This run uses the ASAP7 PDK with modified .lib files. The gates' delay, capacitance and power values were changed, so the results differ from those of the original ASAP7. The other PDK files (.lef, .gds, wire RC) are unchanged.

## src/rtl/dual_port_ram.sv

```systemverilog
// True dual-port RAM on one clock with registered, write-through read data.
// Same-address writes favour port A; a reader colliding with a writer sees the old word.
module dual_port_ram #(
   parameter int unsigned ADDR_WIDTH = 5,
   parameter int unsigned DATA_WIDTH = 8
) (
   input  logic                  clk,
   input  logic                  rst_n,
   input  logic [DATA_WIDTH-1:0] datain_A,
   input  logic [ADDR_WIDTH-1:0] addr_A,
   input  logic                  wr_enA,
   input  logic                  enA,
   output logic [DATA_WIDTH-1:0] dataout_A,
   input  logic [DATA_WIDTH-1:0] datain_B,
   input  logic [ADDR_WIDTH-1:0] addr_B,
   input  logic                  wr_enB,
   input  logic                  enB,
   output logic [DATA_WIDTH-1:0] dataout_B
);

   localparam int unsigned Depth = 2 ** ADDR_WIDTH;

   logic [DATA_WIDTH-1:0] mem [Depth];
   logic                  wr_a;
   logic                  rd_a;
   logic                  wr_b;
   logic                  rd_b;
   logic                  wr_b_store;

   always_comb begin
      wr_a       = !enA && wr_enA;
      rd_a       = !enA && !wr_enA;
      wr_b       = !enB && wr_enB;
      rd_b       = !enB && !wr_enB;
      // Port A wins a same-address double write; B's data is dropped.
      wr_b_store = wr_b && !(wr_a && (addr_A == addr_B));
   end

   // Reads sample mem before this edge's writes land, giving read-before-write.
   always_ff @(posedge clk or negedge rst_n) begin
      if (!rst_n) begin
         for (int i = 0; i < Depth; i++) begin
            mem[i] <= '0;
         end
         dataout_A <= '0;
         dataout_B <= '0;
      end else begin
         if (wr_a) begin
            mem[addr_A] <= datain_A;
            dataout_A   <= datain_A;
         end else if (rd_a) begin
            dataout_A <= mem[addr_A];
         end
         if (wr_b_store) begin
            mem[addr_B] <= datain_B;
         end
         if (wr_b) begin
            dataout_B <= datain_B;
         end else if (rd_b) begin
            dataout_B <= mem[addr_B];
         end
      end
   end

endmodule

```

## config.mk

```make
export PLATFORM = asap7
export DESIGN_NAME = dual_port_ram
export DESIGN_NICKNAME = d
export VERILOG_FILES = /design/src/rtl/dual_port_ram.sv
export SDC_FILE = /design/constraint.sdc
export NUM_CORES = 1
export LEC_CHECK = 0
export ABC_AREA = 1
export ABC_CLOCK_PERIOD_IN_PS = 220
export BUFFER_PORTS_ARGS = -buffer_cell BUFx2_ASAP7_75t_R
export CORE_UTILIZATION = 42
export CORNER = TC
export DETAILED_ROUTE_END_ITERATION = 8
export GPL_ROUTABILITY_DRIVEN = 0
export GPL_TIMING_DRIVEN = 0
export PLACE_DENSITY = 0.68
export SYNTH_ARGS = -nofsm -noshare
export SYNTH_HDL_FRONTEND = slang
export SYNTH_SLANG_ARGS = --single-unit
export TC_NLDM_LIB_FILES = /design/modified/asap7sc7p5t_AO_RVT_TT_nldm_211120.lib /design/modified/asap7sc7p5t_INVBUF_RVT_TT_nldm_220122.lib /design/modified/asap7sc7p5t_OA_RVT_TT_nldm_211120.lib /design/modified/asap7sc7p5t_SIMPLE_RVT_TT_nldm_211120.lib /design/modified/asap7sc7p5t_SEQ_RVT_TT_nldm_220123.lib
export TNS_END_PERCENT = 5
```

## constraint.sdc

```tcl
# times in ps, capacitances in fF
create_clock -name clk -period 220 [get_ports clk]
set_input_delay 22 -clock clk [delete_from_list [all_inputs] [get_ports clk]]
set_output_delay 22 -clock clk [all_outputs]
set_load 2 [all_outputs]
```

## asap7_excerpts/config.mk

```make
# Some lines of asap7/config.mk
# The design's config.mk overrides what is set with ?=.
export DONT_USE_CELLS          = *x1p*_ASAP7* *xp*_ASAP7*
export DONT_USE_CELLS          += SDF* ICG*
export PLACE_DENSITY ?= 0.60
export MIN_ROUTING_LAYER       ?= M2
export MIN_CLK_ROUTING_LAYER   ?= M4
export MAX_ROUTING_LAYER       ?= M7
```

## asap7_excerpts/tech.lef

```lef
# Some lines of asap7/lef/asap7_tech_1x_201209.lef
LAYER M1
  TYPE ROUTING ;
  DIRECTION VERTICAL ;
  PITCH 0.036 ;
  WIDTH 0.018 ;
END M1
LAYER M2
  TYPE ROUTING ;
  DIRECTION HORIZONTAL ;
  WIDTH 0.018 ;
  PITCH 0.045 0.036 ;
END M2
LAYER M3
  TYPE ROUTING ;
  DIRECTION VERTICAL ;
  PITCH 0.036 ;
  WIDTH 0.018 ;
END M3
LAYER M4
  TYPE ROUTING ;
  DIRECTION HORIZONTAL ;
  PITCH 0.048 ;
  WIDTH 0.024 ;
END M4
LAYER M5
  TYPE ROUTING ;
  DIRECTION VERTICAL ;
  PITCH 0.048 ;
  WIDTH 0.024 ;
END M5
LAYER M6
  TYPE ROUTING ;
  DIRECTION HORIZONTAL ;
  PITCH 0.064 ;
  WIDTH 0.032 ;
END M6
LAYER M7
  TYPE ROUTING ;
  DIRECTION VERTICAL ;
  PITCH 0.064 ;
  WIDTH 0.032 ;
  TYPE ROUTING ;
  DIRECTION VERTICAL ;
END M7
# Some lines of asap7/lef/asap7sc7p5t_28_R_1x_220121a.lef
SITE asap7sc7p5t
  CLASS CORE ;
  SIZE 0.054 BY 0.270 ;
END asap7sc7p5t
```

## asap7_excerpts/setRC.tcl

```tcl
# Some lines of asap7/setRC.tcl
# Resistance in kohm and capacitance in fF, per um of wire. Final timing uses extracted values instead.
set_layer_rc -layer M2 -resistance 4.62311E-02 -capacitance 1.84542E-01
set_layer_rc -layer M3 -resistance 3.63251E-02 -capacitance 1.53955E-01
set_layer_rc -layer M4 -resistance 2.03083E-02 -capacitance 1.89434E-01
set_layer_rc -layer M5 -resistance 1.93005E-02 -capacitance 1.71593E-01
set_layer_rc -layer M6 -resistance 1.18619E-02 -capacitance 1.76146E-01
set_layer_rc -layer M7 -resistance 1.25311E-02 -capacitance 1.47030E-01
set_wire_rc -signal -resistance 3.23151E-02 -capacitance 1.73323E-01
set_wire_rc -clock -resistance 5.13971E-02 -capacitance 1.44549E-01
```

## asap7_excerpts/modified/cells.lib

```liberty
/* modified .lib: these are not the original PDK's values */
/* Excerpt of the modified library that the flow read. Cells: for some kinds of gate, the type with
   the most instances after synthesis (run 1). Some cells of the worst setup path after layout (run
   1) are included. Delay tables are given for some arcs of that path, cut to the rows and columns
   near its slews and loads. Where several tables fit an arc's edges, the slowest sets its delay;
   tables that set no delay on this path are left out. Further tables are examples, with their first
   few index points only. All files have the units and conditions of the first. Everything else is
   left out. */
/* /design/modified/asap7sc7p5t_AO_RVT_TT_nldm_211120.lib (modified) */
library (asap7sc7p5t_AO_RVT_TT_nldm_211120) {
  delay_model : table_lookup;
  capacitive_load_unit (1,ff);
  leakage_power_unit : "1pW";
  time_unit : "1ps";
  voltage_unit : "1V";
  input_threshold_pct_fall : 50;
  input_threshold_pct_rise : 50;
  nom_voltage : 0.7;
  output_threshold_pct_fall : 50;
  output_threshold_pct_rise : 50;
  slew_lower_threshold_pct_fall : 10;
  slew_lower_threshold_pct_rise : 10;
  slew_upper_threshold_pct_fall : 90;
  slew_upper_threshold_pct_rise : 90;
  lu_table_template (delay_template_7x7_x1) {
    variable_1 : input_net_transition;
    variable_2 : total_output_net_capacitance;
  }
  power_lut_template (power_template_7x7_x1) {
    variable_1 : input_transition_time;
    variable_2 : total_output_net_capacitance;
  }
  cell (AO31x2_ASAP7_75t_R) {
    area : 0.23328;
    pin (Y) {
      direction : output;
      function : "(A1 * A2 * A3) + (B)";
      timing () {
        related_pin : "A1";
        timing_sense : positive_unate;
        timing_type : combinational;
        cell_fall (delay_template_7x7_x1) {
          index_1 ("10, 20");
          index_2 ("1.44, 2.88, 5.76");
          values ( \
            "10.5333, 12.1689, 14.9884", \
            "11.8486, 13.48, 16.2876" \
          );
        }
      }
    }
    pin (A1) {
      direction : input;
      capacitance : 1.21832;
      rise_capacitance : 1.20503;
      fall_capacitance : 1.21832;
    }
    pin (A2) {
      direction : input;
      capacitance : 1.13403;
      rise_capacitance : 1.13403;
      fall_capacitance : 1.13189;
    }
    pin (A3) {
      direction : input;
      capacitance : 1.12272;
      rise_capacitance : 1.12272;
      fall_capacitance : 1.11959;
    }
    pin (B) {
      direction : input;
      capacitance : 1.00295;
      rise_capacitance : 1.00295;
      fall_capacitance : 1.0016;
    }
  }
  cell (AOI21x1_ASAP7_75t_R) {
    area : 0.11664;
    leakage_power () {
      value : 130.768;
    }
    pin (Y) {
      direction : output;
      function : "(!A1 * !B) + (!A2 * !B)";
      internal_power () {
        related_pin : "B";
        when : "(!A1 * !A2)";
        rise_power (power_template_7x7_x1) {
          index_1 ("5, 10, 20");
          index_2 ("0.36, 0.72, 1.44");
          values ( \
            "0.423607, 0.430199, 0.438241", \
            "0.414013, 0.422211, 0.429628", \
            "0.413575, 0.413474, 0.416047" \
          );
        }
      }
    }
    pin (A1) {
      direction : input;
      capacitance : 1.22377;
      rise_capacitance : 1.20871;
      fall_capacitance : 1.22377;
    }
    pin (A2) {
      direction : input;
      capacitance : 1.05962;
      rise_capacitance : 1.05962;
      fall_capacitance : 1.05871;
    }
    pin (B) {
      direction : input;
      capacitance : 1.24781;
      rise_capacitance : 1.24781;
      fall_capacitance : 1.24564;
    }
  }
}
/* /design/modified/asap7sc7p5t_INVBUF_RVT_TT_nldm_220122.lib (modified) */
library (asap7sc7p5t_INVBUF_RVT_TT_nldm_211120) {
  lu_table_template (delay_template_7x7_x1) {
    variable_1 : input_net_transition;
    variable_2 : total_output_net_capacitance;
  }
  cell (BUFx2_ASAP7_75t_R) {
    area : 0.0729;
    leakage_power () {
      value : 159.618;
    }
    pin (Y) {
      direction : output;
      function : "A";
      timing () {
        related_pin : "A";
        timing_sense : positive_unate;
        timing_type : combinational;
        cell_rise (delay_template_7x7_x1) {
          index_1 ("5, 10, 20, 40, 80, 160");
          index_2 ("1.44, 2.88, 5.76, 11.52, 23.04");
          values ( \
            "12.8543, 15.371, 19.9061, 28.5884, 45.7297", \
            "14.2036, 16.6675, 21.2857, 29.9163, 47.0387", \
            "16.6558, 19.1363, 23.6513, 32.2799, 49.4377", \
            "20.7218, 23.28, 27.8422, 36.5077, 53.6214", \
            "26.2316, 28.866, 33.4612, 42.1733, 59.3275", \
            "33.4875, 36.3524, 41.0228, 49.7556, 66.928" \
          );
        }
      }
    }
    pin (A) {
      direction : input;
      capacitance : 0.566336;
      rise_capacitance : 0.566336;
      fall_capacitance : 0.566284;
    }
  }
  cell (INVx1_ASAP7_75t_R) {
    area : 0.04374;
    leakage_power () {
      value : 48.0893;
    }
    pin (Y) {
      direction : output;
      function : "!A";
    }
    pin (A) {
      direction : input;
      capacitance : 0.545537;
      rise_capacitance : 0.545537;
      fall_capacitance : 0.545289;
    }
  }
  cell (INVx2_ASAP7_75t_R) {
    area : 0.05832;
    pin (Y) {
      direction : output;
      function : "!A";
      timing () {
        related_pin : "A";
        timing_sense : negative_unate;
        timing_type : combinational;
        cell_rise (delay_template_7x7_x1) {
          index_1 ("20, 40, 80");
          index_2 ("2.88, 5.76, 11.52");
          values ( \
            "12.7445, 17.8712, 27.6171", \
            "17.2718, 23.9176, 34.0562", \
            "23.4286, 32.7663, 46.3273" \
          );
        }
      }
    }
    pin (A) {
      direction : input;
      capacitance : 1.04967;
      rise_capacitance : 1.04967;
      fall_capacitance : 1.04862;
    }
  }
}
/* /design/modified/asap7sc7p5t_OA_RVT_TT_nldm_211120.lib (modified) */
library (asap7sc7p5t_OA_RVT_TT_nldm_211120) {
  lu_table_template (delay_template_7x7_x1) {
    variable_1 : input_net_transition;
    variable_2 : total_output_net_capacitance;
  }
  cell (OAI21x1_ASAP7_75t_R) {
    area : 0.11664;
    leakage_power () {
      value : 140.085;
    }
    pin (Y) {
      direction : output;
      function : "(!A1 * !A2) + (!B)";
      timing () {
        related_pin : "B";
        timing_sense : negative_unate;
        timing_type : combinational;
        when : "(!A1 * A2)";
        cell_fall (delay_template_7x7_x1) {
          index_1 ("20, 40");
          index_2 ("0.72, 1.44");
          values ( \
            "9.3135, 11.2547", \
            "11.9839, 14.5826" \
          );
        }
      }
    }
    pin (A1) {
      direction : input;
      capacitance : 1.33488;
      rise_capacitance : 1.33488;
      fall_capacitance : 1.31646;
    }
    pin (A2) {
      direction : input;
      capacitance : 1.143;
      rise_capacitance : 1.143;
      fall_capacitance : 1.14291;
    }
    pin (B) {
      direction : input;
      capacitance : 1.50083;
      rise_capacitance : 1.49826;
      fall_capacitance : 1.50083;
    }
  }
}
/* /design/modified/asap7sc7p5t_SIMPLE_RVT_TT_nldm_211120.lib (modified) */
library (asap7sc7p5t_SIMPLE_RVT_TT_nldm_211120) {
  lu_table_template (delay_template_7x7_x1) {
    variable_1 : input_net_transition;
    variable_2 : total_output_net_capacitance;
  }
  power_lut_template (power_template_7x7_x1) {
    variable_1 : input_transition_time;
    variable_2 : total_output_net_capacitance;
  }
  cell (AND2x2_ASAP7_75t_R) {
    area : 0.08748;
    leakage_power () {
      value : 250.143;
    }
    pin (Y) {
      direction : output;
      function : "(A * B)";
    }
    pin (A) {
      direction : input;
      capacitance : 0.492993;
      rise_capacitance : 0.492993;
      fall_capacitance : 0.479505;
    }
    pin (B) {
      direction : input;
      capacitance : 0.536848;
      rise_capacitance : 0.536546;
      fall_capacitance : 0.536848;
    }
  }
  cell (AND3x1_ASAP7_75t_R) {
    area : 0.08748;
    pin (Y) {
      direction : output;
      function : "(A * B * C)";
      timing () {
        related_pin : "B";
        timing_sense : positive_unate;
        timing_type : combinational;
        cell_rise (delay_template_7x7_x1) {
          index_1 ("20, 40");
          index_2 ("0.72, 1.44");
          values ( \
            "20.5623, 23.4621", \
            "23.5995, 26.5987" \
          );
        }
      }
    }
    pin (A) {
      direction : input;
      capacitance : 0.60155;
      rise_capacitance : 0.600884;
      fall_capacitance : 0.60155;
    }
    pin (B) {
      direction : input;
      capacitance : 0.564075;
      rise_capacitance : 0.564075;
      fall_capacitance : 0.551923;
    }
    pin (C) {
      direction : input;
      capacitance : 0.563336;
      rise_capacitance : 0.563336;
      fall_capacitance : 0.550063;
    }
  }
  cell (NAND2x1_ASAP7_75t_R) {
    area : 0.08748;
    leakage_power () {
      value : 94.8849;
    }
    pin (Y) {
      direction : output;
      function : "(!A) + (!B)";
      timing () {
        related_pin : "B";
        timing_sense : negative_unate;
        timing_type : combinational;
        cell_rise (delay_template_7x7_x1) {
          index_1 ("5, 10, 20, 40");
          index_2 ("0.72, 1.44, 2.88");
          values ( \
            "5.21978, 7.11921, 10.7533", \
            "6.30044, 8.16453, 11.8062", \
            "8.25121, 10.4035, 14.0439", \
            "11.0211, 13.9576, 18.5294" \
          );
        }
      }
      internal_power () {
        related_pin : "B";
        rise_power (power_template_7x7_x1) {
          index_1 ("5, 10");
          index_2 ("0.72, 1.44");
          values ( \
            "0.224918, 0.233865", \
            "0.21607, 0.22308" \
          );
        }
      }
    }
    pin (A) {
      direction : input;
      capacitance : 1.14861;
      rise_capacitance : 1.14861;
      fall_capacitance : 1.10661;
    }
    pin (B) {
      direction : input;
      capacitance : 1.14878;
      rise_capacitance : 1.14706;
      fall_capacitance : 1.14878;
    }
  }
  cell (NOR2x1_ASAP7_75t_R) {
    area : 0.08748;
    leakage_power () {
      value : 107.502;
    }
    pin (Y) {
      direction : output;
      function : "(!A * !B)";
      timing () {
        related_pin : "A";
        timing_sense : negative_unate;
        timing_type : combinational;
        cell_fall (delay_template_7x7_x1) {
          index_1 ("10, 20");
          index_2 ("1.44, 2.88, 5.76");
          values ( \
            "8.15806, 11.1605, 17.1625", \
            "10.3489, 13.4172, 19.3181" \
          );
        }
      }
    }
    pin (A) {
      direction : input;
      capacitance : 1.16158;
      rise_capacitance : 1.11794;
      fall_capacitance : 1.16158;
    }
    pin (B) {
      direction : input;
      capacitance : 1.17993;
      rise_capacitance : 1.17993;
      fall_capacitance : 1.17706;
    }
  }
  cell (OR3x1_ASAP7_75t_R) {
    area : 0.08748;
    leakage_power () {
      value : 80.0171;
    }
    pin (Y) {
      direction : output;
      function : "(A) + (B) + (C)";
      timing () {
        related_pin : "A";
        timing_sense : positive_unate;
        timing_type : combinational;
        cell_rise (delay_template_7x7_x1) {
          index_1 ("5, 10, 20");
          index_2 ("0.72, 1.44");
          values ( \
            "9.18024, 11.2918", \
            "10.3365, 12.4441", \
            "12.3202, 14.4329" \
          );
        }
      }
    }
    pin (A) {
      direction : input;
      capacitance : 0.627;
      rise_capacitance : 0.627;
      fall_capacitance : 0.624777;
    }
    pin (B) {
      direction : input;
      capacitance : 0.586246;
      rise_capacitance : 0.574248;
      fall_capacitance : 0.586246;
    }
    pin (C) {
      direction : input;
      capacitance : 0.586549;
      rise_capacitance : 0.573431;
      fall_capacitance : 0.586549;
    }
  }
  cell (TIEHIx1_ASAP7_75t_R) {
    area : 0.04374;
    leakage_power () {
      value : 0.938211;
    }
    pin (H) {
      direction : output;
      function : "1";
    }
  }
}
/* /design/modified/asap7sc7p5t_SEQ_RVT_TT_nldm_220123.lib (modified) */
library (asap7sc7p5t_SEQ_RVT_TT_nldm_220123) {
  lu_table_template (delay_template_7x7) {
    variable_1 : input_net_transition;
    variable_2 : total_output_net_capacitance;
  }
  power_lut_template (passive_power_template_7x1) {
    variable_1 : input_transition_time;
  }
  cell (DFFASRHQNx1_ASAP7_75t_R) {
    area : 0.37908;
    leakage_power () {
      value : 268.356;
    }
    pin (QN) {
      direction : output;
      function : "IQN";
      timing () {
        related_pin : "CLK";
        timing_sense : non_unate;
        timing_type : rising_edge;
        cell_rise (delay_template_7x7) {
          index_1 ("5, 10");
          index_2 ("0.72, 1.44");
          values ( \
            "31.7973, 35.013", \
            "32.8666, 36.0813" \
          );
        }
      }
    }
    pin (CLK) {
      direction : input;
      capacitance : 0.444383;
      rise_capacitance : 0.444383;
      fall_capacitance : 0.442652;
      internal_power () {
        when : "(!D * !RESETN * !SETN * !QN)";
        rise_power (passive_power_template_7x1) {
          index_1 ("5, 10");
          values ( \
            "0.269684, 0.266749" \
          );
        }
      }
    }
    pin (D) {
      direction : input;
      capacitance : 0.539212;
      rise_capacitance : 0.539212;
      fall_capacitance : 0.536405;
    }
    pin (RESETN) {
      direction : input;
      capacitance : 0.710198;
      rise_capacitance : 0.710198;
      fall_capacitance : 0.707831;
    }
    pin (SETN) {
      direction : input;
      capacitance : 1.03627;
      rise_capacitance : 1.03415;
      fall_capacitance : 1.03627;
    }
    ff (IQN,IQNN) {
      clear : "!SETN";
      clocked_on : "CLK";
      next_state : "!D";
      preset : "!RESETN";
    }
  }
}
```

The following results are with the modified .lib, not the original.
======== The excerpt's cells in the synthesized netlist (run 1) ========
cells by type
  cell type         number  total area (um^2)
  NAND2x1           827     72.346
  AOI21x1           402     46.889
  NOR2x1            384     33.592
  OAI21x1           303     35.342
  INVx1             300     13.122
  DFFASRHQNx1       272     103.110
  BUFx2             149     10.862
  OR3x1             67      5.861
  AO31x2            17      3.966
  AND2x2            16      1.400
  AND3x1            12      1.050
  INVx2             12      0.700
  TIEHIx1           1       0.044
  other types (21)  687     75.422
  all cells         3449    403.706

======== Slew, load and delay along the final worst setup path (run 1) ========
With extracted wires. A load is pins plus wire; the timer also models wire resistance, so a delay can differ from the table's value at that load.
launch
  path kind ............................... input to register
  arrival at the input port ............... 22.0 ps
arc by arc
  cell type  pins     edges         wire delay to the input (ps)  input slew (ps)  load (fF)  arc delay (ps)  output arrival (ps)
  BUFx3      A to Y   fall to fall  0.1                           0.2              9.32       16.3            38.3
  INVx2      A to Y   fall to rise  4.5                           25.7             4.89       17.7            60.6
  AND3x1     B to Y   rise to rise  0.4                           23.8             0.70       21.1            82.0
  BUFx2      A to Y   rise to rise  0.1                           9.9              12.85      30.1            112.1
  BUFx2      A to Y   rise to rise  4.0                           49.7             10.14      34.8            150.9
  OAI21x1    B to Y   rise to fall  2.6                           39.5             1.19       13.6            167.1
  NAND2x1    B to Y   fall to rise  0.0                           14.6             2.41       11.4            178.5
  NOR2x1     A to Y   rise to fall  0.7                           18.1             2.83       12.6            191.8
  AO31x2     A1 to Y  fall to fall  0.8                           16.8             1.74       11.7            204.3
  BUFx2      A to Y   fall to fall  0.3                           5.8              2.19       15.1            219.6
  NAND2x1    B to Y   fall to rise  0.4                           9.5              0.73       6.2             226.3
  BUFx2      A to Y   rise to rise  0.1                           8.3              0.71       12.5            238.8
end of the path
  arrival ................................. 238.9 ps
  data required time ...................... 274.1 ps
  slack ................................... 35.2 ps

The following results are with the modified .lib, not the original.
==> results of run 1 <==
==> logic make-up after synthesis <==
kind of cell,synth area share
other,0.000108
and+or+nand+nor,0.304
AOI/OAI and AO/OA,0.341
buffers and inverters,0.0996
DFF,0.255
==> power breakdown <==
group	internal [mW]	switching [mW]	total (mW)
logic	1.55	2.16	3.71
clock network	0.766	0.596	1.36
registers	1.63	0.182	1.81
total	3.95	2.94	6.89
==> routing by layer <==
layer | GRT usage | vias to the layer above
M7 | 0.00144 | -
M6 | 0.0000571 | 4
M5 | 0.0385 | 14
M4 | 0.0584 | 403
M3 | 0.306 | 3236
M2 | 0.346 | 19100
M1 | - | 11700
==> flip-flops by register name, indices dropped and copies added (netlist names) <==
name	flops
dataout_A	8
mem	256
dataout_B	8
==> stage by stage <==
step | util | total power, mW | setup TNS [ps]
after floorplan | - | 4.97 | 0
after global placement | 0.448 | 5.43 | -53426
after detailed placement | 0.449 | 5.47 | -45.1
after CTS | 0.459 | 6.82 | 0
after global routing | 0.459 | 7.03 | 0
final | 0.459 | 6.89 | 0
==> cell type report <==
cell class / count / area (µm²) / share of cell area
Sequential cell: 272 / 103 / 0.236
Multi-Input combinational cell: 2568 / 260 / 0.595
Buffer: 292 / 26.0 / 0.0595
Clock buffer: 23 / 6.42 / 0.0147
Timing Repair Buffer: 73 / 6.49 / 0.0148
Tie cell: 272 / 11.9 / 0.0272
Inverter: 316 / 14.2 / 0.0324
Clock inverter: 9 / 0.671 / 0.00153
Tap cell: 286 / 8.34 / 0.0191
==> path summary, 6_finish.rpt <==
check,from,end,slack (ps)
min reg2reg,dataout_B[0],dataout_B[0],42
min,rst_n,mem[151],9
min in group clk,wr_enB,dataout_B[3],9
max reg2reg,mem[176],dataout_A[0],35
max in group asynchronous,rst_n,mem[67],53
max,addr_A[4],dataout_A[0],35
==> cells in the final DEF, fill, tap and decap left out, types with 2 or more instances in the layout <==
cell / count
NAND2x1: 827
AOI21x1: 402
NOR2x1: 384
AO21x1: 315
INVx1: 303
OAI21x1: 303
DFFASRHQNx1: 272
TIEHIx1: 272
BUFx2: 218
AOI22x1: 120
BUFx3: 97
OR3x1: 67
NAND2x2: 39
BUFx6f: 26
AOI211x1: 17
AO31x2: 17
AO21x2: 16
AND2x2: 16
BUFx16f: 16
BUFx4f: 15
INVx2: 12
AND3x1: 12
AO22x1: 11
AND2x4: 9
BUFx8: 5
BUFx12f: 4
INVx4: 4
NOR2x2: 4
OR2x2: 4
INVx3: 3
BUFx24: 3
INVx5: 2
BUFx5: 2
AND3x4: 2
BUFx10: 2
==> worst reg2reg max path, stage by stage, from the launching register on <==
cell and delay [ps]:
DFFASRHQNx1 45, INVx1 23, NAND2x1 10, AOI21x1 8, OAI21x1 8, NAND2x1 13, NOR2x1 13, AO31x2 13
BUFx2 15, NAND2x1 7, BUFx2 13
==> reports/qor.txt, run 1 <==
RUN STATUS
-----------------------------------------------------------------------------------------------
Outcome                                                                            finished clean

CRITICAL PATH
-----------------------------------------------------------------------------------------------
Required time of the critical path                                                       274 ps
Longest individual stage delay on the worst path                                          35 ps
CP top delay family                                                                buffers and inverters
Critical path startpoint category                                                    input port
Chain of cells forming the critical path                                           BUFx3, INVx2, AND3x1, BUFx2, BUFx2, OAI21x1, NAND2x1, NOR2x1, AO31x2, BUFx2, NAND2x1, BUFx2
Most frequent CP cell                                                                     BUFx2
Cell type of the slowest stage on the worst timing path                                   BUFx2
Crit path capture type                                                                flip-flop
Buffering stage count on the worst path with inverters included                               6
Levels on crit path                                                                          12
Critical path arrival                                                                    239 ps
Worst setup path class                                                                   in2reg
Worst Path Max Fanout                                                                        10
Number of cells on the worst reg-to-reg path                                                 10

TIMING
-----------------------------------------------------------------------------------------------
Min Tclk post-route                                                                      185 ps
Measured slew at the worst slew-check pin                                                251 ps
WHS                                                                                     8.61 ps
Final hold violation count                                                                    0
Total count of max-transition violations in the final report                                  0
Period Utilization, post-route                                                            0.840
Worst path setup slack after routing                                                    35.2 ps
Slew margin rel.                                                                          0.217
Unrepaired setup endpoints after global routing                                              no
Clock tree skew after final layout                                                      8.38 ps
Maximum clock frequency                                                                5410 MHz
Total setup violations reported at the end of the flow                                        0

CTS
-----------------------------------------------------------------------------------------------
Sinks on the clock net                                                                      272
CTS-repair resized insts                                                                      0
CTS Hold Bufs                                                                                33
Clock tree from TritonCTS                                                                  done
Largest buffer count on any clock path                                                        3
Total CTS buffers                                                                            18
Clock latency at the later pin of the worst-skew pair                                     72 ps
Post-CTS repair timing setup buffer count                                                     0
Root buffer cell                                                                          BUFx8
Clock input transition at the sequential cells of the worst setup and hold paths          12 ps
Depth of the CTS H-tree                                                                       1

SYNTH
-----------------------------------------------------------------------------------------------
Most common library cells after synthesis                                          NAND2x1 (827), AOI21x1 (402), NOR2x1 (384), AO21x1 (315), OAI21x1 (303)
Post-synthesis instance total                                                             3,449
Most area-consuming cells after synthesis                                          DFFASRHQNx1 (26%), NAND2x1 (18%), AOI21x1 (12%)
Total standard cell area after synthesis                                                404 µm²
Fraction of synthesized cell area taken by the top area cell type                         0.255
Most instantiated flip-flop cell in the synthesis netlist                           DFFASRHQNx1
Library cell occupying the most area in the post-synthesis netlist                  DFFASRHQNx1
Cell variety after synth                                                                     34
Share of async-settable or async-resettable flops after synthesis                          1.00
Most instantiated library cell after synthesis                                          NAND2x1
Proportion of synthesized chip area in sequential cells                                   0.255
Synthesized area per cell                                                             0.117 µm²
Warnings, synthesis                                                                           1
Synthesized flop and latch total                                                            272

FLOORPLAN
-----------------------------------------------------------------------------------------------
I/O pin cnt                                                                                  48
Initial Utilization                                                                       0.424
Site Rows                                                                                   114
Area of the core region                                                                 952 µm²
Die extent in y                                                                         33.0 µm
DIE AREA                                                                            0.00109 mm²
Chip Width                                                                              33.0 µm

LAYOUT
-----------------------------------------------------------------------------------------------
Fraction of layout instances using a drive strength above 1                               0.135
Post-route non-filler standard cell count                                                 4,111
Area added between synthesis and finish                                                   8.36%
Final design instance area without fill                                                 437 µm²
Net count reported at finish                                                              3,845
Filler cell count in the final layout                                                     5,269
Antenna cell count                                                                            0

ROUTE
-----------------------------------------------------------------------------------------------
Number of nets with antenna violations after routing                                          0
Average routed wire per standard cell                                                   3.47 µm
Detailed-routed wire length on M4                                                       2360 µm
Top metal layer carrying routed signals                                                      M7
Number of design rule violations left after detail routing                                    0
Post-detailed-routing wire length                                                     14,200 µm
Starting DRT DRC Count                                                                      692
WL M3                                                                                   6760 µm
First-pass DRT Iterations                                                                     5
Total number of vias                                                                     34,500
Ratio of routed vias to standard cells                                                     8.38
Routed M2 length                                                                        4550 µm

GRT
-----------------------------------------------------------------------------------------------
Wire length of the first global-routing pass                                          19,500 µm
Overall Global Routing Usage                                                              0.153
Maximum number of pins on one net before global-route repair                                 87
Overflow left after global routing                                                            0
Number of global-route vias before repair                                                28,500

PWR
-----------------------------------------------------------------------------------------------
P_leak                                                                                   356 nW
Power per cell area                                                                15,700 mW/mm²
Peak supply drop                                                                        6680 µV

PLACED DESIGN
-----------------------------------------------------------------------------------------------
DP Cell Count                                                                             4,046
Placement-stage cell area                                                               428 µm²
Number of port buffers                                                                       37
Setup slack at placement                                                               -6.60 ps
Post-DP HPWL                                                                          10,500 µm

RUN
-----------------------------------------------------------------------------------------------
Number of max-cap violations                                                                  0

MIN PATH
-----------------------------------------------------------------------------------------------
Hold/Removal Path Class                                                                in2async

Power figures use the tool's default switching activity.
==> run 2: changes to the inputs <==
Settings changed: ABC_CLOCK_PERIOD_IN_PS 220 to 186.
Clock period 220 ps to 186 ps, I/O delays scaled along.
The following results are with the modified .lib, not the original.
==> run 2 against run 1 <==
- the flow now finishes with violations (negative hold slack, negative setup slack)
- critical endpoint is now mem[65]
- routed wire length barely moved
- sequential share of layout area stayed put
- critical path depth decreased by 5
==> reports/qor.txt, run 2 (same netlist as run 1, synthesis figures left out) <==
LAYOUT
-----------------------------------------------------------------------------------------------
Biggest register                                                                            mem
Fraction of layout instances using a drive strength above 1                               0.135   unchanged
Area added between synthesis and finish                                                   8.36%   unchanged
Net count reported at finish                                                              3,845   unchanged
Number of flip-flops in the largest register                                                256   unchanged
Antenna cell count                                                                            0   unchanged
Biggest registers after layout                                                     mem x256, dataout_A x8, dataout_B x8
Most frequent cells in the layout                                                  NAND2x1 (827), AOI21x1 (402), NOR2x1 (384)
Commonest non-fill, non-tap cell in the layout                                          NAND2x1

PWR
-----------------------------------------------------------------------------------------------
Peak supply drop                                                                        7930 µV   +19%
P_leak                                                                                   356 nW   about the same
Power per cell area                                                                18,600 mW/mm²   +18%
Total power                                                                             8.15 mW   +18%

GRT
-----------------------------------------------------------------------------------------------
Overall Global Routing Usage                                                              0.153   about the same
Overflow left after global routing                                                            0   unchanged
M4 Use GR                                                                                0.0584   unchanged
Fraction of M3 tracks used by global routing                                              0.306   about the same
Number of global-route vias before repair                                                28,500   -0.035%
Busiest layer in global routing                                                              M2
Wire length of the first global-routing pass                                          19,500 µm   about the same
Maximum number of pins on one net before global-route repair                                 87   unchanged
M2 Usage GRT                                                                              0.346   about the same

CTS
-----------------------------------------------------------------------------------------------
Clock latency at the later pin of the worst-skew pair                                     72 ps   about the same
Clock tree from TritonCTS                                                                  done
Root buffer cell                                                                          BUFx8
Post-CTS repair timing setup buffer count                                                     0   unchanged
Clock input transition at the sequential cells of the worst setup and hold paths          13 ps   about the same
Total CTS buffers                                                                            18   unchanged
Largest buffer count on any clock path                                                        3   unchanged
Sinks on the clock net                                                                      272   unchanged
Depth of the CTS H-tree                                                                       1   unchanged

MIN PATH
-----------------------------------------------------------------------------------------------
Hold/Removal Path Class                                                                in2async

CRITICAL PATH
-----------------------------------------------------------------------------------------------
Levels on crit path                                                                           7   -5
Worst Path Max Fanout                                                                        77   +67
CP top delay family                                                                buffers and inverters
Worst setup path class                                                                 in2async
FF-to-FF setup slack                                                                       3 ps   -33 ps
Critical path origin                                                                      rst_n
Longest individual stage delay on the worst path                                          33 ps   -2 ps
Critical path startpoint category                                                    input port
Crit path capture type                                                                async pin
Number of cells on the worst reg-to-reg path                                                 10   unchanged
RR Endpoint                                                                        dataout_A[0]
Required time of the critical path                                                       266 ps   -8 ps
Reg-to-reg startpoint                                                                  mem[168]
Critical path arrival                                                                    267 ps   +28 ps
Cell type of the slowest stage on the worst timing path                                  BUFx24
Buffering stage count on the worst path with inverters included                               7   +1
Most frequent CP cell                                                                     BUFx2
Critical path destination                                                               mem[65]
Chain of cells forming the critical path                                           BUFx2, BUFx2, BUFx2, BUFx2, BUFx6f, BUFx24, BUFx24

TIMING
-----------------------------------------------------------------------------------------------
Clock tree skew after final layout                                                      8.75 ps   +0.369 ps
Slew margin rel.                                                                          0.159   -0.0574
Total count of max-transition violations in the final report                                  0   unchanged
Measured slew at the worst slew-check pin                                                269 ps   +18.4 ps
Unrepaired setup endpoints after global routing                                              no
Maximum clock frequency                                                                5340 MHz
Period Utilization, post-route                                                             1.01
Min Tclk post-route                                                                      187 ps
WHS                                                                                   -0.170 ps   -8.78 ps
Total setup violations reported at the end of the flow                                        7   +7
Worst path setup slack after routing                                                   -1.23 ps   -36.5 ps
Final hold violation count                                                                    1   +1

FLOORPLAN
-----------------------------------------------------------------------------------------------
Area of the core region                                                                 952 µm²   unchanged
Die extent in y                                                                         33.0 µm   unchanged
I/O pin cnt                                                                                  48   unchanged
DIE AREA                                                                            0.00109 mm²   unchanged
Site Rows                                                                                   114   unchanged
Chip Width                                                                              33.0 µm   unchanged
Initial Utilization                                                                       0.424   unchanged

RUN STATUS
-----------------------------------------------------------------------------------------------
Violated checks                                                                    negative hold slack, negative setup slack
Outcome                                                                            finished, violations left

PLACED DESIGN
-----------------------------------------------------------------------------------------------
Post-DP HPWL                                                                          10,500 µm   unchanged
Setup slack at placement                                                               -37.2 ps   -30.6 ps
Number of port buffers                                                                       37   unchanged

ROUTE
-----------------------------------------------------------------------------------------------
Starting DRT DRC Count                                                                      627   -9.4%
Average routed wire per standard cell                                                   3.47 µm   about the same
Post-detailed-routing wire length                                                     14,200 µm   about the same
Total number of vias                                                                     34,400   -0.21%
First-pass DRT Iterations                                                                     5   unchanged
Number of design rule violations left after detail routing                                    0   unchanged
Ratio of routed vias to standard cells                                                     8.36   -0.21%
Number of nets with antenna violations after routing                                          0   unchanged

RUN
-----------------------------------------------------------------------------------------------
Number of max-cap violations                                                                  0   unchanged

[run 2: routing by layer]
layer | part of all wire | routed length [µm]
M4 | 0.17 | 2370
M3 | 0.47 | 6750
M7 | 0.0019 | 27
M2 | 0.32 | 4530
M6 | 0.00056 | 8
M5 | 0.039 | 553
[run 2: worst min-delay path by stage]
stage | startpoint | to | depth (start not counted)
after detailed placement | rst_n | mem[175] | 1
after global routing | rst_n | mem[175] | 5
after floorplan | rst_n | dataout_A[0] | 0
final | rst_n | mem[175] | 5
after global placement | dataout_A[2] | dataout_A[2] | 3
after CTS | datain_A[6] | mem[174] | 6
[run 2: repair_timing]
item / 4_1_cts / 5_1_grt
hold endpoints to repair: 136 / 20
endpoints found under the setup margin: 0 / 63
hold buffers: 32 / 2
gates resized for setup: 0 / 0
[run 2: worst reg2reg max path: cells and delay by family (launching register included)]
family          cells  stage delay, ps
buf+inv             3              52
compound gates      3              29
simple gates        4              43
flops               1              40
[run 2: through the flow]
stage                     area (µm²)  std cells  TNS, ps  utilization  hold slack [ps]
after floorplan                  416       3720        0            -             5.48
after global placement           427       4043   -66866        0.448             42.7
after detailed placement         428       4046    -5319        0.449             30.5
after CTS                        437       4110        0        0.459           0.0376
after global routing             437       4111        0        0.459             2.63
final                            437       4111    -3.49        0.459           -0.170
[run 2: where the power goes]
group | internal [mW] | leakage [nW] | switching, mW
Combinational | 1.83 | 304 | 2.56
Clock | 0.906 | 12.4 | 0.707
Sequential | 1.93 | 39.9 | 0.214
Total | 4.67 | 356 | 3.48
[run 2: cell type report]
cell class              instances  area [µm²]
plain buffers                 292        26.0
clock buffers                  23        6.42
clock inverters                 9       0.671
fillers                      5271         515
inverters                     316        14.2
multi-input cells            2568         260
flip-flops and latches        272         103
well taps                     286        8.34
tie cells                     272        11.9
repair buffers                 73        6.49
